--- config.mk ---
export PLATFORM = asap7
export DESIGN_NAME = memory_bus_arbiter
export DESIGN_NICKNAME = d
export VERILOG_FILES = /design/src/rtl/mem_bus_pkg.sv /design/src/rtl/rr_arbiter.sv /design/src/rtl/memory_bus_arbiter.sv
export SDC_FILE = /design/constraint.sdc
export NUM_CORES = 1
export LEC_CHECK = 0
export ABC_AREA = 1
export BUFFER_PORTS_ARGS = -buffer_cell BUFx2_ASAP7_75t_R
export CORE_MARGIN = 2
export CORE_UTILIZATION = 45
export CORNER = BC
export CTS_CLUSTER_SIZE = 10
export DETAILED_ROUTE_END_ITERATION = 7
export PLACE_DENSITY = 0.75
export SKIP_LAST_GASP = 1
export SYNTH_ARGS = -nofsm -noshare
export SYNTH_HDL_FRONTEND = slang
export SYNTH_SLANG_ARGS = --single-unit
export TNS_END_PERCENT = 30
--- constraint.sdc ---
# times in ps, capacitances in fF
create_clock -name clock -period 590 [get_ports clock]
set_input_delay 59 -clock clock [delete_from_list [all_inputs] [get_ports clock]]
set_output_delay 59 -clock clock [all_outputs]
set_load 1 [all_outputs]
--- src/rtl/mem_bus_pkg.sv ---
// Shared memory-bus types: default field widths, request payload and arbiter state encoding.
package mem_bus_pkg;

  localparam int unsigned ADDR_W = 24;
  localparam int unsigned DATA_W = 24;
  localparam int unsigned ID_W   = 8;

  typedef struct packed {
    logic [ADDR_W-1:0] address;
    logic [DATA_W-1:0] data;
    logic              write;
    logic [ID_W-1:0]   id;
  } mem_req_t;

  typedef enum logic {
    IDLE  = 1'b0,
    ISSUE = 1'b1
  } arb_state_t;

endpackage

--- src/rtl/rr_arbiter.sv ---
// Combinational rotating-priority encoder: first asserted request at or above the pointer, wrapping.
module rr_arbiter #(
  parameter  int unsigned NUM_MASTERS = 4,
  localparam int unsigned PTR_W       = $clog2(NUM_MASTERS)
) (
  input  logic [NUM_MASTERS-1:0] i_req,
  input  logic [PTR_W-1:0]       i_ptr,
  input  logic                   i_enable,
  output logic [NUM_MASTERS-1:0] o_gnt_c,
  output logic [PTR_W-1:0]       o_gnt_idx_c,
  output logic                   o_gnt_valid_c
);

  int unsigned w_idx;

  // Walk the masters in priority order starting at the pointer; the first hit wins.
  always_comb begin
    o_gnt_c       = '0;
    o_gnt_idx_c   = '0;
    o_gnt_valid_c = 1'b0;
    w_idx         = 0;
    for (int unsigned k = 0; k < NUM_MASTERS; k++) begin
      w_idx = 32'(i_ptr) + k;
      if (w_idx >= NUM_MASTERS) w_idx = w_idx - NUM_MASTERS;
      if (i_enable && !o_gnt_valid_c && i_req[PTR_W'(w_idx)]) begin
        o_gnt_valid_c             = 1'b1;
        o_gnt_idx_c               = PTR_W'(w_idx);
        o_gnt_c[PTR_W'(w_idx)]    = 1'b1;
      end
    end
  end

endmodule

--- src/rtl/memory_bus_arbiter.sv ---
// Round-robin arbiter sharing one memory slave among NUM_MASTERS masters, with ID-based
// response routing back to the originating master.
module memory_bus_arbiter
  import mem_bus_pkg::*;
#(
  parameter int unsigned NUM_MASTERS = 4,
  parameter int unsigned ADDR_WIDTH  = ADDR_W,
  parameter int unsigned DATA_WIDTH  = DATA_W,
  parameter int unsigned ID_WIDTH    = ID_W
) (
  input  logic                              clock,
  input  logic                              reset,
  input  logic [NUM_MASTERS-1:0]            m_valid,
  output logic [NUM_MASTERS-1:0]            m_taken,
  input  logic [NUM_MASTERS*ADDR_WIDTH-1:0] m_address,
  input  logic [NUM_MASTERS*DATA_WIDTH-1:0] m_data,
  input  logic [NUM_MASTERS-1:0]            m_write,
  output logic                              s_valid,
  input  logic                              s_taken,
  output logic [ADDR_WIDTH-1:0]             s_address,
  output logic [DATA_WIDTH-1:0]             s_data,
  output logic                              s_write,
  output logic [ID_WIDTH-1:0]               s_id,
  input  logic                              r_valid_in,
  input  logic [ID_WIDTH-1:0]               r_id_in,
  input  logic [DATA_WIDTH-1:0]             r_data_in,
  output logic                              r_taken_out,
  output logic [NUM_MASTERS-1:0]            r_valid,
  output logic [DATA_WIDTH-1:0]             r_data,
  input  logic [NUM_MASTERS-1:0]            r_taken,
  output logic                              bad_id
);

  localparam int unsigned PTR_W = $clog2(NUM_MASTERS);

  typedef struct packed {
    logic [ADDR_WIDTH-1:0] address;
    logic [DATA_WIDTH-1:0] data;
    logic                  write;
    logic [ID_WIDTH-1:0]   id;
  } slot_t;

  arb_state_t             r_state, w_state_next;
  logic [PTR_W-1:0]       r_ptr, w_ptr_next;
  slot_t                  r_slot, w_slot_next;
  logic                   r_bad_id;

  logic [NUM_MASTERS-1:0] w_gnt;
  logic [PTR_W-1:0]       w_gnt_idx;
  logic                   w_gnt_valid;
  logic                   w_arb_en;
  logic                   w_id_ok;

  logic [ADDR_WIDTH-1:0]  w_addr_arr [NUM_MASTERS];
  logic [DATA_WIDTH-1:0]  w_data_arr [NUM_MASTERS];

  // Unpack the flat per-master buses so the grant index can select a lane directly.
  for (genvar gi = 0; gi < NUM_MASTERS; gi++) begin : g_unpack
    assign w_addr_arr[gi] = m_address[gi*ADDR_WIDTH +: ADDR_WIDTH];
    assign w_data_arr[gi] = m_data[gi*DATA_WIDTH +: DATA_WIDTH];
  end

  assign w_arb_en = (r_state == IDLE) && !reset;

  rr_arbiter #(.NUM_MASTERS(NUM_MASTERS)) u_rr_arbiter (
    .i_req         (m_valid),
    .i_ptr         (r_ptr),
    .i_enable      (w_arb_en),
    .o_gnt_c       (w_gnt),
    .o_gnt_idx_c   (w_gnt_idx),
    .o_gnt_valid_c (w_gnt_valid)
  );

  assign m_taken = w_gnt;

  always_ff @(posedge clock) begin
    if (reset) begin
      r_state  <= IDLE;
      r_ptr    <= '0;
      r_slot   <= '0;
      r_bad_id <= 1'b0;
    end else begin
      r_state  <= w_state_next;
      r_ptr    <= w_ptr_next;
      r_slot   <= w_slot_next;
      if (r_valid_in && !w_id_ok) r_bad_id <= 1'b1;
    end
  end

  always_comb begin
    w_state_next = r_state;
    w_ptr_next   = r_ptr;
    w_slot_next  = r_slot;
    case (r_state)
      IDLE: begin
        if (w_gnt_valid) begin
          w_state_next        = ISSUE;
          w_ptr_next          = (w_gnt_idx == PTR_W'(NUM_MASTERS - 1)) ? '0 : w_gnt_idx + PTR_W'(1);
          w_slot_next.address = w_addr_arr[w_gnt_idx];
          w_slot_next.data    = w_data_arr[w_gnt_idx];
          w_slot_next.write   = m_write[w_gnt_idx];
          w_slot_next.id      = ID_WIDTH'(w_gnt_idx);
        end
      end
      ISSUE: begin
        if (s_taken) w_state_next = IDLE;
      end
      default: w_state_next = IDLE;
    endcase
  end

  assign s_valid   = (r_state == ISSUE);
  assign s_address = r_slot.address;
  assign s_data    = r_slot.data;
  assign s_write   = r_slot.write;
  assign s_id      = r_slot.id;

  // Response path: decode ID to a master lane; out-of-range IDs are swallowed and flagged.
  assign w_id_ok = (r_id_in < ID_WIDTH'(NUM_MASTERS));

  always_comb begin
    r_valid = '0;
    for (int unsigned i = 0; i < NUM_MASTERS; i++) begin
      r_valid[i] = r_valid_in && (r_id_in == ID_WIDTH'(i));
    end
  end

  assign r_data      = r_data_in;
  assign r_taken_out = w_id_ok ? r_taken[PTR_W'(r_id_in)] : 1'b1;
  assign bad_id      = r_bad_id;

endmodule

# Yosys cells after proc, flatten, opt, wreduce, memory -nomap -nowiden
# Cells that the tools add are included.
dict set report classes {
  addsub 8
  order_cmp 16
  n_eq_ne 4
  mux 47
  bitwise_logic 5
  reduce_logical 24
}
# operator count
set op_table {}
lappend op_table {{$bmux W24 S2} 2}
lappend op_table {{$mux W24} 4}
lappend op_table {{$lt A2 B3 Y1 const B} 6}
lappend op_table {{$mux W2} 9}
lappend op_table {{$logic_and A1 B1 Y1} 17}
lappend op_table {{$mux W1} 17}
lappend op_table {{$eq A8 B2 Y1 const B} 2}
lappend op_table {{$mux W4} 4}
lappend op_table {{$bmux W1 S2} 6}
lappend op_table {{$ge A3 B3 Y1 const B} 4}
lappend op_table {{$or A4 B4 Y4} 3}
lappend op_table {{$demux W1 S2} 4}
lappend op_table {{$eq A8 B1 Y1 const B} 1}
lappend op_table {{$ge A2 B1 Y1 const B} 4}
lappend op_table {{$logic_not A8 Y1} 1}
lappend op_table {{$lt A8 B3 Y1 const B} 1}
lappend op_table {{$sub A2 B1 Y2 const B} 4}
lappend op_table {{$add A2 B2 Y3 const B} 2}
lappend op_table {{$logic_not A1 Y1} 5}
lappend op_table {{$add A2 B1 Y3 const B} 1}
lappend op_table {{$ge A2 B3 Y1 const B} 1}
lappend op_table {{$not A2 Y3} 1}
lappend op_table {{$add A2 B1 Y2 const B} 1}
lappend op_table {{$eq A2 B2 Y1 const B} 1}
lappend op_table {{other kinds (3)} 3}
dict set report word_totals {
  regBits 55
  in_bits 240
  output_inout_bits 92
}

# Depth between registers and ports, before layout
# Gate-level depths: netlist of run 1.
dict set report depth {
  ltp_word 22
  depth_mapped 16
}

# Modules after synthesis
# From an unflattened synthesis of run 1, not the netlist that was laid out.
dict set report hier_totals {
  cells_unflattened 784
  area_unflattened_um2 80.015
}
# mod n_inst cells_each area_each_um2 seq_area_each_um2
set by_module_without_submodules {}
lappend by_module_without_submodules {memory_bus_arbiter 1 698 71.806 16.038}
lappend by_module_without_submodules {rr_arbiter 1 86 8.209 0.000}

# Worst setup path before layout of run 1
# No wires, ideal clock.
dict set report synth_path {
  path_type {input port to output port}
  startpoint {input port reset}
  endpoint {output port m_taken[2]}
  arrival_time_ps 239.3
  required_time_ps 531.0
  path_slack_ps 291.7
  stages 11
  n_path_buf 3
  cell_sequence {BUFx3 NOR2x2 INVx1 AOI21x1 NAND2x2 NAND3x2 OAI21x1 BUFx3 NAND2x1 NOR2x2 BUFx6f}
}
dict set report synth_between {
  elab_chain_cells 16
  word_cells_on_any_way 22
  cone_classes {mux (7); bitwise (3); reduce/logical (12)}
}
# element line
set synth_lines {}
lappend synth_lines {{start, declared} memory_bus_arbiter.sv:12} ;# input logic reset,
lappend synth_lines {{$logic_not A1 Y1 *} memory_bus_arbiter.sv:63} ;# assign w_arb_en = (r_state == IDLE) && !reset;
lappend synth_lines {{$logic_and A1 B1 Y1 *} memory_bus_arbiter.sv:63}
lappend synth_lines {{$logic_and A1 B1 Y1} rr_arbiter.sv:25} ;# if (i_enable && !o_gnt_valid_c && i_req[PTR_W'(w_idx)]) begin
lappend synth_lines {{$mux W1} rr_arbiter.sv:25}
lappend synth_lines {{$logic_not A1 Y1} rr_arbiter.sv:25}
lappend synth_lines {{$logic_and A1 B1 Y1 (2 in a row)} rr_arbiter.sv:25}
lappend synth_lines {{$mux W1} rr_arbiter.sv:25}
lappend synth_lines {{$logic_not A1 Y1} rr_arbiter.sv:25}
lappend synth_lines {{$logic_and A1 B1 Y1 (2 in a row)} rr_arbiter.sv:25}
lappend synth_lines {{$mux W1} rr_arbiter.sv:25}
lappend synth_lines {{$logic_not A1 Y1} rr_arbiter.sv:25}
lappend synth_lines {{$logic_and A1 B1 Y1 (2 in a row)} rr_arbiter.sv:25}
lappend synth_lines {{$mux W4 *} rr_arbiter.sv:25}
lappend synth_lines {{end, declared} memory_bus_arbiter.sv:14} ;# output logic [NUM_MASTERS-1:0] m_taken,
# Mark *: on every way between the ends. The rest lies on a longest branch, timed or not.

# Worst setup path after layout of run 1
dict set report layout_path {
  startpoint {register r_ptr[0]}
  endpoint {output port m_taken[2]}
}
dict set report layout_between {
  elab_chain_cells 18
  word_cells_on_any_way 63
  cone_classes {add/sub (7); order compare (12); mux (27); bitwise (3); reduce/logical (14)}
}
# element line
set layout_lines {}
lappend layout_lines {{start, declared} memory_bus_arbiter.sv:44} ;# logic [PTR_W-1:0] r_ptr, w_ptr_next;
lappend layout_lines {{start signal, assigned} memory_bus_arbiter.sv:84} ;# r_ptr <= w_ptr_next;
lappend layout_lines {{parallel branches: the longest is 17 deep, another holds $add A2 B1 Y3} -}
lappend layout_lines {{$mux W4 *} rr_arbiter.sv:25}
# Mark *: on every way between the ends. The select of a mux whose other input is x is not followed.

==> summary.md, run 1 <==
| Metric | Value |
|---|---|
| Status | `finished, final reports clean` |
| Synth area leaders | `AOI21x1, DFFHQNx1, NOR3x1, NAND3x1, OAI21x1` |
| Ports | `332` |
| Setup ws final | `approximately 74 ps` |
| Area grow syn2layout | `21.5%` |
| CTS buffer count | `5` |
| Seq/Total Area, Yosys | `18.6%` |
| Fin. Hold Viols | `0` |
| Chip height | `17.8 um` |
| RSZ-0062 raised after global routing | `no` |
| Yosys top cell area share | `21.5%` |
| Vias in the first global route | `about 6.8k` |
| Maxcap violations | `0` |
| Sink Count | `55` |
| Root Driver | `BUFx4` |
| Skew-Pair Late Insertion Delay | `47 ps` |
| Fin. max-slew vios | `0` |
| IO Port Bufs | `around 280` |
| DRC Markers | `0` |
| Fraction of layout cells with a size suffix above 1 | `roughly a third` |
| Leakage power | `54.5 nW` |
| H-tree depth | `2` |
| Grt ovf | `0` |
| Largest vdd supply drop | `roughly 5.6 mV` |
| Seq cells post-synth | `55` |
| DPL Wire Length | `about 2000 um` |
| Routability cong. | `0.570` |
| # rows | `50` |
| First-pass GRT wire length | `around 3800 um` |
| Fin Setup TNS | `0 ps` |
| DR vias/cell | `6.86` |
| Yosys Warn Count | `1` |
| Dominant cell by count in the synthesized netlist | `AOI21x1` |
| Chip width | `17.8 um` |
| Mapped Avg Cell Area | `0.115 um2` |
| Max Fanout on Critical Path | `23` |
| Largest net degree at the start of global routing | `53` |
| Final ANT Viol Nets | `0` |
| Slew margin rel. | `a little over a third` |
| Final Skew | `just over 4 ps` |
| M2 WL | `889 um` |
| PwrDens | `about 16,000 mW/mm2` |
| Worst-path clk slew | `~27 ps` |
| Setup bufs post-CTS | `0` |
| Core box area | `186 um2` |
| Post-CTS Hold Fix Bufs | `0` |
| Antenna cells | `0` |
| Crit path arrival time | `457 ps` |
| Synth cell types | `29` |
| Peak Freq | `1.94 GHz` |
| Avg WL per Cell | `2.40 um` |
| Die Footprint | `between 300 and 400 um2` |
| TritonCTS clock tree | `built` |
| Post-Synthesis Cell Area | `86.1 um2` |
| Synth Flop Type | `DFFHQNx1` |
| Tcrit/Tclk final | `87.4%` |
| Worst Tran Pin Value | `203 ps` |
| Top cells by count, synth | `AOI21x1, INVx1, NOR2x1` |
| Drt pass-1 iters | `4` |
| Longest Clk Path Bufs | `2` |
| Worst setup EP type | `output port` |
| Post-cts sizing count | `0` |
| M3 WL | `1020 um` |
| Fillers | `1,056` |
| Vias | `7,275` |
| Mapped Cells | `749` |
| Synth area leader | `AOI21x1` |
| Place WS | `108 ps` |
| DRT iter0 DRCs | `92` |
| Final wirelength | `2550 um` |
| Routed wl M4 | `387 um` |
| Min-delay worst type | `input port to flop` |
| Critical Path RT | `531 ps` |
| Gr usage total | `under 10%` |
| Initial core utilization | `about 46%` |
| Net count, final | `1,199` |
| Worst Setup Path Type | `flop to output port` |
| Setup violators final | `0` |
| FFs w/ async S/R, synth | `0%` |
| Min cycle time layout | `approximately 520 ps` |
| Startpoint Class | `flop` |
==> through the flow <==
step	std cells	area, um2	power (mW)	util (%)	hold slack (ps)
after floorplan	754	86.3	1.42	-	44.0
after global placement	1052	103	1.61	55.6	45.1
after detailed placement	1052	103	1.62	55.6	45.2
after CTS	1060	105	1.71	56.3	23.2
after global routing	1060	105	1.79	56.3	21.1
final	1060	105	1.71	56.3	23.8
==> cells by family (layout without fill, tap and decap cells) <==
logic type	Yosys count	in the layout	share of synthesized area [%]
AO/OA/AOI/OAI	277	277	35.7
XOR/XNOR	2	2	0.373
buffers and inverters	210	416	14.9
flip-flops	55	55	18.6
other	1	6	0.0508
AND/OR/NAND/NOR	204	204	30.3
==> path summary, 6_finish.rpt <==
check           startpoint            end  slack, ps  cells after the start
max               r_ptr[0]     m_taken[2]         74                     10
min             m_data[56]      s_data[8]         24                      3
max reg2reg       r_ptr[0]      s_data[6]        100                     12
min reg2reg  s_address[10]  s_address[10]         46                      2
==> registers in the layout, indices dropped and copies added (netlist names) <==
name,flops
s_address,24
s_data,24
r_ptr,2
s_id,2
bad_id,1
s_valid,1
s_write,1
==> area by class of cell <==
| cell class | instances | area [um2] | share of cell area, % |
|---|---|---|---|
| repair buffers | 290 | 21.5 | 20.6 |
| clock inverters | 1 | 0.102 | 0.0976 |
| tie cells | 6 | 0.262 | 0.251 |
| multi-input cells | 483 | 57.5 | 55.0 |
| flip-flops and latches | 55 | 16.0 | 15.3 |
| inverters | 118 | 5.21 | 4.98 |
| clock buffers | 7 | 1.06 | 1.02 |
| well taps | 100 | 2.92 | 2.79 |
==> report_power, final <==
| part | switching, mW | internal [mW] |
|---|---|---|
| sequential | 0.0392 | 0.245 |
| clock | 0.0515 | 0.0486 |
| combinational | 0.852 | 0.478 |
| total | 0.942 | 0.772 |
==> placed cells by master, fill, tap and decap left out, types with 3 or more instances in the layout <==
master	instances
BUFx2	277
AOI21x1	159
INVx1	115
NOR2x1	61
OAI21x1	59
DFFHQNx1	55
AO21x1	54
NOR3x1	52
NAND3x1	50
NAND2x1	15
BUFx3	10
NOR2x2	7
AND3x1	6
TIELOx1	6
AND2x2	5
BUFx4	5
INVx2	3
BUFx6f	3
==> metal layers <==
layer / up-vias / part of all wire, % / global-route usage (%)
M1: 2845 / - / -
M2: 3656 / 35 / 19.6
M3: 548 / 40 / 15.9
M4: 208 / 15 / 5.87
M5: 16 / 9.5 / 5.21
M6: 2 / 0.12 / 0.171
M7: - / 0 / 0
==> worst max-delay path, cell delays in order, from the launching register on <==
cell and delay (ps):
DFFHQNx1 89, INVx2 45, NAND2x1 22, NAND2x1 11, AOI21x1 14, NAND2x2 15
NAND3x2 23, OAI21x1 53, NAND2x1 44, NOR2x2 47, BUFx2 32
(Power assumes the default switching activity.)
==> run 2: changes to the inputs <==
- ABC_AREA: 1 -> unset
- PLACE_DENSITY: 0.75 -> 0.78
==> run 2 against run 1 <==
Net effect: sequential cell count unchanged; routed wire length down 12%; critical path depth down 2; critical path type unchanged.
==> summary.md, run 2 <==
| Metric | Value |
|---|---|
| Final wirelength | `2230 um (-12%)` |
| DRC Markers | `0 (unchanged)` |
| Setup bufs post-CTS | `0 (unchanged)` |
| Critical Path RT | `531 ps (about the same)` |
| Synth area leader | `DFFHQNx1` |
| Tcrit/Tclk final | `75.4% (-12 points)` |
| Chip width | `16.5 um (-7.3%)` |
| Skew-Pair Late Insertion Delay | `46 ps (about the same)` |
| Routed wl M4 | `309 um (-20%)` |
| Worst Tran Pin Value | `245 ps (+42.3 ps)` |
| Setup violators final | `0 (unchanged)` |
| Min cycle time layout | `445 ps (-70.7 ps)` |
| Fraction of layout cells with a size suffix above 1 | `38.7% (+5.0 points)` |
| Status | `finished, final reports clean` |
| Post-CTS Hold Fix Bufs | `0 (unchanged)` |
| Min-delay worst type | `input port to flop` |
| DRT iter0 DRCs | `122 (+33%)` |
| RSZ-0062 raised after global routing | `no` |
| Ports | `332 (unchanged)` |
| Fin Setup TNS | `0 ps (unchanged)` |
| Slew margin rel. | `23.4% (-13 points)` |
| Post-Synthesis Cell Area | `70.6 um2 (-18%)` |
| Post-cts sizing count | `0 (unchanged)` |
| R2R Setup Slk | `166 ps (+66 ps)` |
| Mapped Avg Cell Area | `0.114 um2 (-0.92%)` |
| FFs w/ async S/R, synth | `0% (unchanged)` |
| Mapped Cells | `620 (-17%)` |
| Area grow syn2layout | `24.4%` |
| TritonCTS clock tree | `built` |
| Setup ws final | `145 ps (+70.7 ps)` |
| Most common cell after layout, fill and taps aside | `BUFx2` |
| IO Port Bufs | `277 (unchanged)` |
| Largest vdd supply drop | `11.6 mV (+110%)` |
| Longest Clk Path Bufs | `2 (unchanged)` |
| PwrDens | `17,700 mW/mm2 (+8.0%)` |
| Top cells by count, synth | `AO21x1, AND3x1, AOI21x1` |
| Final Skew | `2.90 ps (-1.13 ps)` |
| Root Driver | `BUFx4` |
| Drt pass-1 iters | `4 (unchanged)` |
| First-pass GRT wire length | `3250 um (-15%)` |
| Avg WL per Cell | `2.44 um (+1.7%)` |
| Worst-path clk slew | `23 ps (-4 ps)` |
| Startpoint Class | `flop` |
| H-tree depth | `2 (unchanged)` |
| Worst setup EP type | `output port` |
| Peak Freq | `2.25 GHz (+16%)` |
| CTS buffer count | `5 (unchanged)` |
| Seq cells post-synth | `55 (unchanged)` |
| Crit path arrival time | `386 ps (-71 ps)` |
| Area occupied by multi-input gates | `44.1 um2 (-23%)` |
| Synth area leaders | `DFFHQNx1, AOI21x1, AO21x1, AND3x1, AOI211x1` |
| Chip height | `16.5 um (-7.3%)` |
| Fin. max-slew vios | `0 (unchanged)` |
| Synth Flop Type | `DFFHQNx1` |
| Commonest cells after routing, fill and taps aside | `BUFx2, AO21x1, AND3x1` |
| M3 WL | `867 um (-15%)` |
| Final ANT Viol Nets | `0 (unchanged)` |
| # rows | `45 (-10%)` |
| Gr usage total | `9.43% (+0.016 points)` |
| Final Util | `58.0% (+1.7 points)` |
| Dominant cell by count in the synthesized netlist | `AO21x1` |
| Maxcap violations | `0 (unchanged)` |
| Initial core utilization | `46.6% (+0.28 points)` |
| Fin. Hold Viols | `0 (unchanged)` |
| Synth cell types | `29 (unchanged)` |
| Worst Setup Path Type | `flop to output port` |
| Yosys Warn Count | `1 (unchanged)` |
| Fillers | `871 (-18%)` |
| Seq/Total Area, Yosys | `22.7% (+4.1 points)` |
| Vias in the first global route | `6,146 (-10%)` |
| Place WS | `173 ps (+64.5 ps)` |
| Max Fanout on Critical Path | `52 (+130%)` |
| DPL Wire Length | `1750 um (-13%)` |
| Grt ovf | `0 (unchanged)` |
| Yosys top cell area share | `22.7% (+1.2 points)` |
| Routability cong. | `0.565 (-0.98%)` |
| M2 WL | `709 um (-20%)` |
| Vias | `6,591 (-9.4%)` |
| Sink Count | `55 (unchanged)` |
| Antenna cells | `0 (unchanged)` |
| DR vias/cell | `7.21 (+5.1%)` |
| Core box area | `152 um2 (-18%)` |
| Leakage power | `46.0 nW (-16%)` |
| Register area | `16.0 um2 (unchanged)` |
| Net count, final | `1,063 (-11%)` |
| Largest net degree at the start of global routing | `102 (+92%)` |
| Die Footprint | `273 um2 (-14%)` |
==> run 2: changes by cell type after synthesis, moves of 49 or more <==
cell	change
AO21x1	+52
NAND3x1	-51
INVx1	-56
NOR2x1	-57
AOI211x1	+49
NOR3x1	-52
AND3x1	+99
AOI21x1	-60
OAI21x1	-57
==> run 2: cell type report <==
type                            instances  area share (%)
Multi-Input combinational cell        410            50.2
Timing Repair Buffer                  283            23.7
Sequential cell                        55            18.3
Inverter                               62            3.17
Tap cell                               90            2.99
Clock buffer                            8            1.43
Tie cell                                6           0.299
==> run 2: layer usage <==
metal / global-route usage, % / share of wire, % / up-vias
M7: 0 / 0 / -
M6: 0 / 0 / 0
M5: 7.79 / 15 / 0
M4: 5.26 / 14 / 251
M3: 15.9 / 39 / 516
M2: 18.1 / 32 / 3262
M1: - / - / 2562
==> run 2: final timing paths <==
check                   from            to  cells past startpoint
setup / recovery    r_ptr[1]    m_taken[3]                      8
hold / removal       s_taken       s_valid                      3
setup reg to reg    r_ptr[1]  s_address[5]                     10
hold reg to reg   s_data[13]    s_data[13]                      2
==> run 2: power by group <==
group	total [mW]	internal, mW	leakage, nW	switching [mW]
registers	0.282	0.247	8.80	0.0355
logic	1.17	0.494	36.1	0.674
clock network	0.105	0.0566	1.11	0.0485
==> run 2: logic make-up after synthesis <==
| kind of cell | Yosys count | share of synthesized area [%] |
|---|---|---|
| compound gates | 272 | 44.8 |
| flops | 55 | 22.7 |
| simple gates | 138 | 17.4 |
| buf+inv | 154 | 14.9 |
| other cells | 1 | 0.0619 |
==> run 2: per-stage QoR <==
stage	power, mW	instance area [um2]	instances	hold WS, ps
5_1_grt	1.62	87.9	914	29.6
2_1_floorplan	1.36	70.8	625	43.9
6_report	1.56	87.9	914	31.4
4_1_cts	1.55	87.9	914	29.3
3_5_place_dp	1.45	86.6	906	45.0
3_3_place_gp	1.45	86.6	906	45.1
==> run 2: critical path, cell delays in order, from the launching register on <==
cell      delay (ps)
DFFHQNx1          60
INVx2             21
AO21x1            23
AOI22x1           17
AND3x1            37
AO221x2           73
BUFx3             59
AND3x1            27
BUFx2             14
==> run 3: changes to the inputs <==
- CORE_UTILIZATION: 45 -> 42
- PLACE_DENSITY: 0.78 -> 0.77
- clock period: 590 -> 370 ps (I/O delays scaled with it)
==> run 3 against run 2 <==
Net effect: sequential power rose by 60%; core utilization decreased by 4.0 points; final cell count is 1.1% higher; total power up 59%; die area is 5.4% higher; sequential cell count unchanged; register-to-register slack lost 110 ps; critical endpoint unchanged.
==> summary.md, run 3 (synthesized netlist as in run 2, its figures left out) <==
| Metric | Value |
|---|---|
| Status | `finished, final reports clean` |
| Vias | `6,740 (+2.3%)` |
| Chip width | `17.0 um (+2.7%)` |
| Place WS | `34.5 ps (-138 ps)` |
| Final wirelength | `2310 um (+3.7%)` |
| Setup ws final | `12.9 ps (-132 ps)` |
| Drt pass-1 iters | `4 (unchanged)` |
| PwrDens | `27,900 mW/mm2 (+58%)` |
| Crit-path cells | `INVx2 -> AO21x1 -> NAND2x1 -> AND3x2 -> AO221x2 -> BUFx6f -> AND3x1 -> BUFx2` |
| Area grow syn2layout | `25.3%` |
| Setup bufs post-CTS | `0 (unchanged)` |
| Ports | `332 (unchanged)` |
| Setup violators final | `0 (unchanged)` |
| DRT iter0 DRCs | `192 (+57%)` |
| Post-CTS Hold Fix Bufs | `0 (unchanged)` |
| RSZ-0062 raised after global routing | `no` |
| Worst Tran Pin Value | `144 ps (-101 ps)` |
| R2R depth | `10 (unchanged)` |
| Die Footprint | `288 um2 (+5.4%)` |
| Crit path arrival time | `320 ps (-66 ps)` |
| Worst path buffer plus inverter count | `3 (unchanged)` |
| Net count, final | `1,069 (+0.56%)` |
| Commonest cells after routing, fill and taps aside | `BUFx2, AO21x1, AND3x1` |
| Gr usage total | `9.21% (-0.22 points)` |
| Fraction of layout cells with a size suffix above 1 | `39.5% (+0.80 points)` |
| WP depth | `8 (unchanged)` |
| Grt ovf | `0 (unchanged)` |
| Final Util | `54.0% (-4.0 points)` |
| DRC Markers | `0 (unchanged)` |
| Fin Setup TNS | `0 ps (unchanged)` |
| Slew margin rel. | `55.1% (+32 points)` |
| Tcrit/Tclk final | `between 90% and 100%` |
| Antenna cells | `0 (unchanged)` |
| CTS buffer count | `5 (unchanged)` |
| Final ANT Viol Nets | `0 (unchanged)` |
| Worst-path clk slew | `21 ps (about the same)` |
| Chip height | `17.0 um (+2.7%)` |
| Leakage power | `46.5 nW (+1.0%)` |
| Initial core utilization | `43.1% (-3.5 points)` |
| Hold slack | `9.22 ps (-22.2 ps)` |
| Top delay family on crit path | `simple AND/OR/NAND/NOR gates` |
| Total chip power | `2.47 mW (+59%)` |
| First-pass GRT wire length | `3370 um (+3.6%)` |
| Slowest stage cell, crit path | `DFFHQNx2` |
| Core box area | `164 um2 (+8.1%)` |
| H-tree depth | `2 (unchanged)` |
| Largest net degree at the start of global routing | `101 (-0.98%)` |
| Worst setup EP type | `output port` |
| Avg WL per Cell | `2.50 um (+2.6%)` |
| Startpoint Class | `flop` |
| Longest Clk Path Bufs | `2 (unchanged)` |
| Worst hold path depth | `3 (unchanged)` |
| Vias in the first global route | `6,348 (+3.3%)` |
| Min cycle time layout | `357 ps` |
| Worst Setup Path Type | `flop to output port` |
| TritonCTS clock tree | `built` |
| Maxcap violations | `0 (unchanged)` |
| Peak Freq | `roughly 2.8 GHz` |
| Routability cong. | `0.584 (+3.5%)` |
| Slowest Stage Delay on Critical Path | `52 ps (-21 ps)` |
| Root Driver | `BUFx4` |
| Fin. max-slew vios | `0 (unchanged)` |
| IO Port Bufs | `277 (unchanged)` |
| Min-delay worst type | `input port to flop` |
| Skew-Pair Late Insertion Delay | `44 ps (about the same)` |
| # rows | `47 (+4.4%)` |
| Fin. Hold Viols | `0 (unchanged)` |
| Critical Path RT | `333 ps (-198 ps)` |
| DR vias/cell | `7.29 (+1.2%)` |
| Largest vdd supply drop | `12.4 mV (+6.5%)` |
| Final Skew | `2.17 ps (-0.734 ps)` |
| Most common cell after layout, fill and taps aside | `BUFx2` |
| DPL Wire Length | `1850 um (+6.1%)` |
| Max Fanout on Critical Path | `99 (+90%)` |
| Sink Count | `55 (unchanged)` |
-- run 3: final cells by class --
class / instances / area (um2)
Clock buffer: 8 / 0.889
Fill cell: 932 / 75.3
Inverter: 62 / 2.78
Multi-Input combinational cell: 410 / 44.1
Sequential cell: 55 / 16.1
Tap cell: 94 / 2.74
Tie cell: 6 / 0.262
Timing Repair Buffer: 289 / 21.6
-- run 3: path summary, 6_finish.rpt --
kind                startpoint      endpoint  slack (ps)
hold / removal         s_taken       s_valid           9
setup / recovery      r_ptr[0]    m_taken[3]          13
hold reg to reg   s_address[7]  s_address[7]          46
setup reg to reg      r_ptr[0]       s_write          52
-- run 3: per-layer routing --
layer | global-route usage, % | up-vias | wire length (um)
M1 | - | 2574 | -
M2 | 16.3 | 3305 | 677
M3 | 15.3 | 570 | 890
M4 | 5.25 | 283 | 326
M5 | 9.48 | 8 | 418
M6 | 0.0433 | 0 | 0
M7 | 0 | - | 0
-- run 3: tightest hold or removal path: stages --
cell    delay, ps
BUFx2          10
NOR2x1          5
OA21x2         15
-- run 3: power by group --
| part | leakage (nW) | internal [mW] | switching, mW | total [mW] |
|---|---|---|---|---|
| logic | 36.9 | 0.793 | 1.10 | 1.89 |
| registers | 8.88 | 0.395 | 0.0551 | 0.450 |
| clock network | 0.696 | 0.0578 | 0.0727 | 0.131 |
| total | 46.5 | 1.25 | 1.23 | 2.47 |
-- run 3: through the flow --
| step | std cells | area [um2] |
|---|---|---|
| after CTS | 924 | 88.4 |
| final | 924 | 88.5 |
| after global placement | 916 | 87.5 |
| after floorplan | 625 | 70.8 |
| after detailed placement | 916 | 87.5 |
| after global routing | 924 | 88.5 |
-- run 3: repair_timing --
action / in CTS / in global routing
resized for setup: 0 / 4
setup endpoints to repair: 0 / 1
hold endpoints to repair: 0 / 0
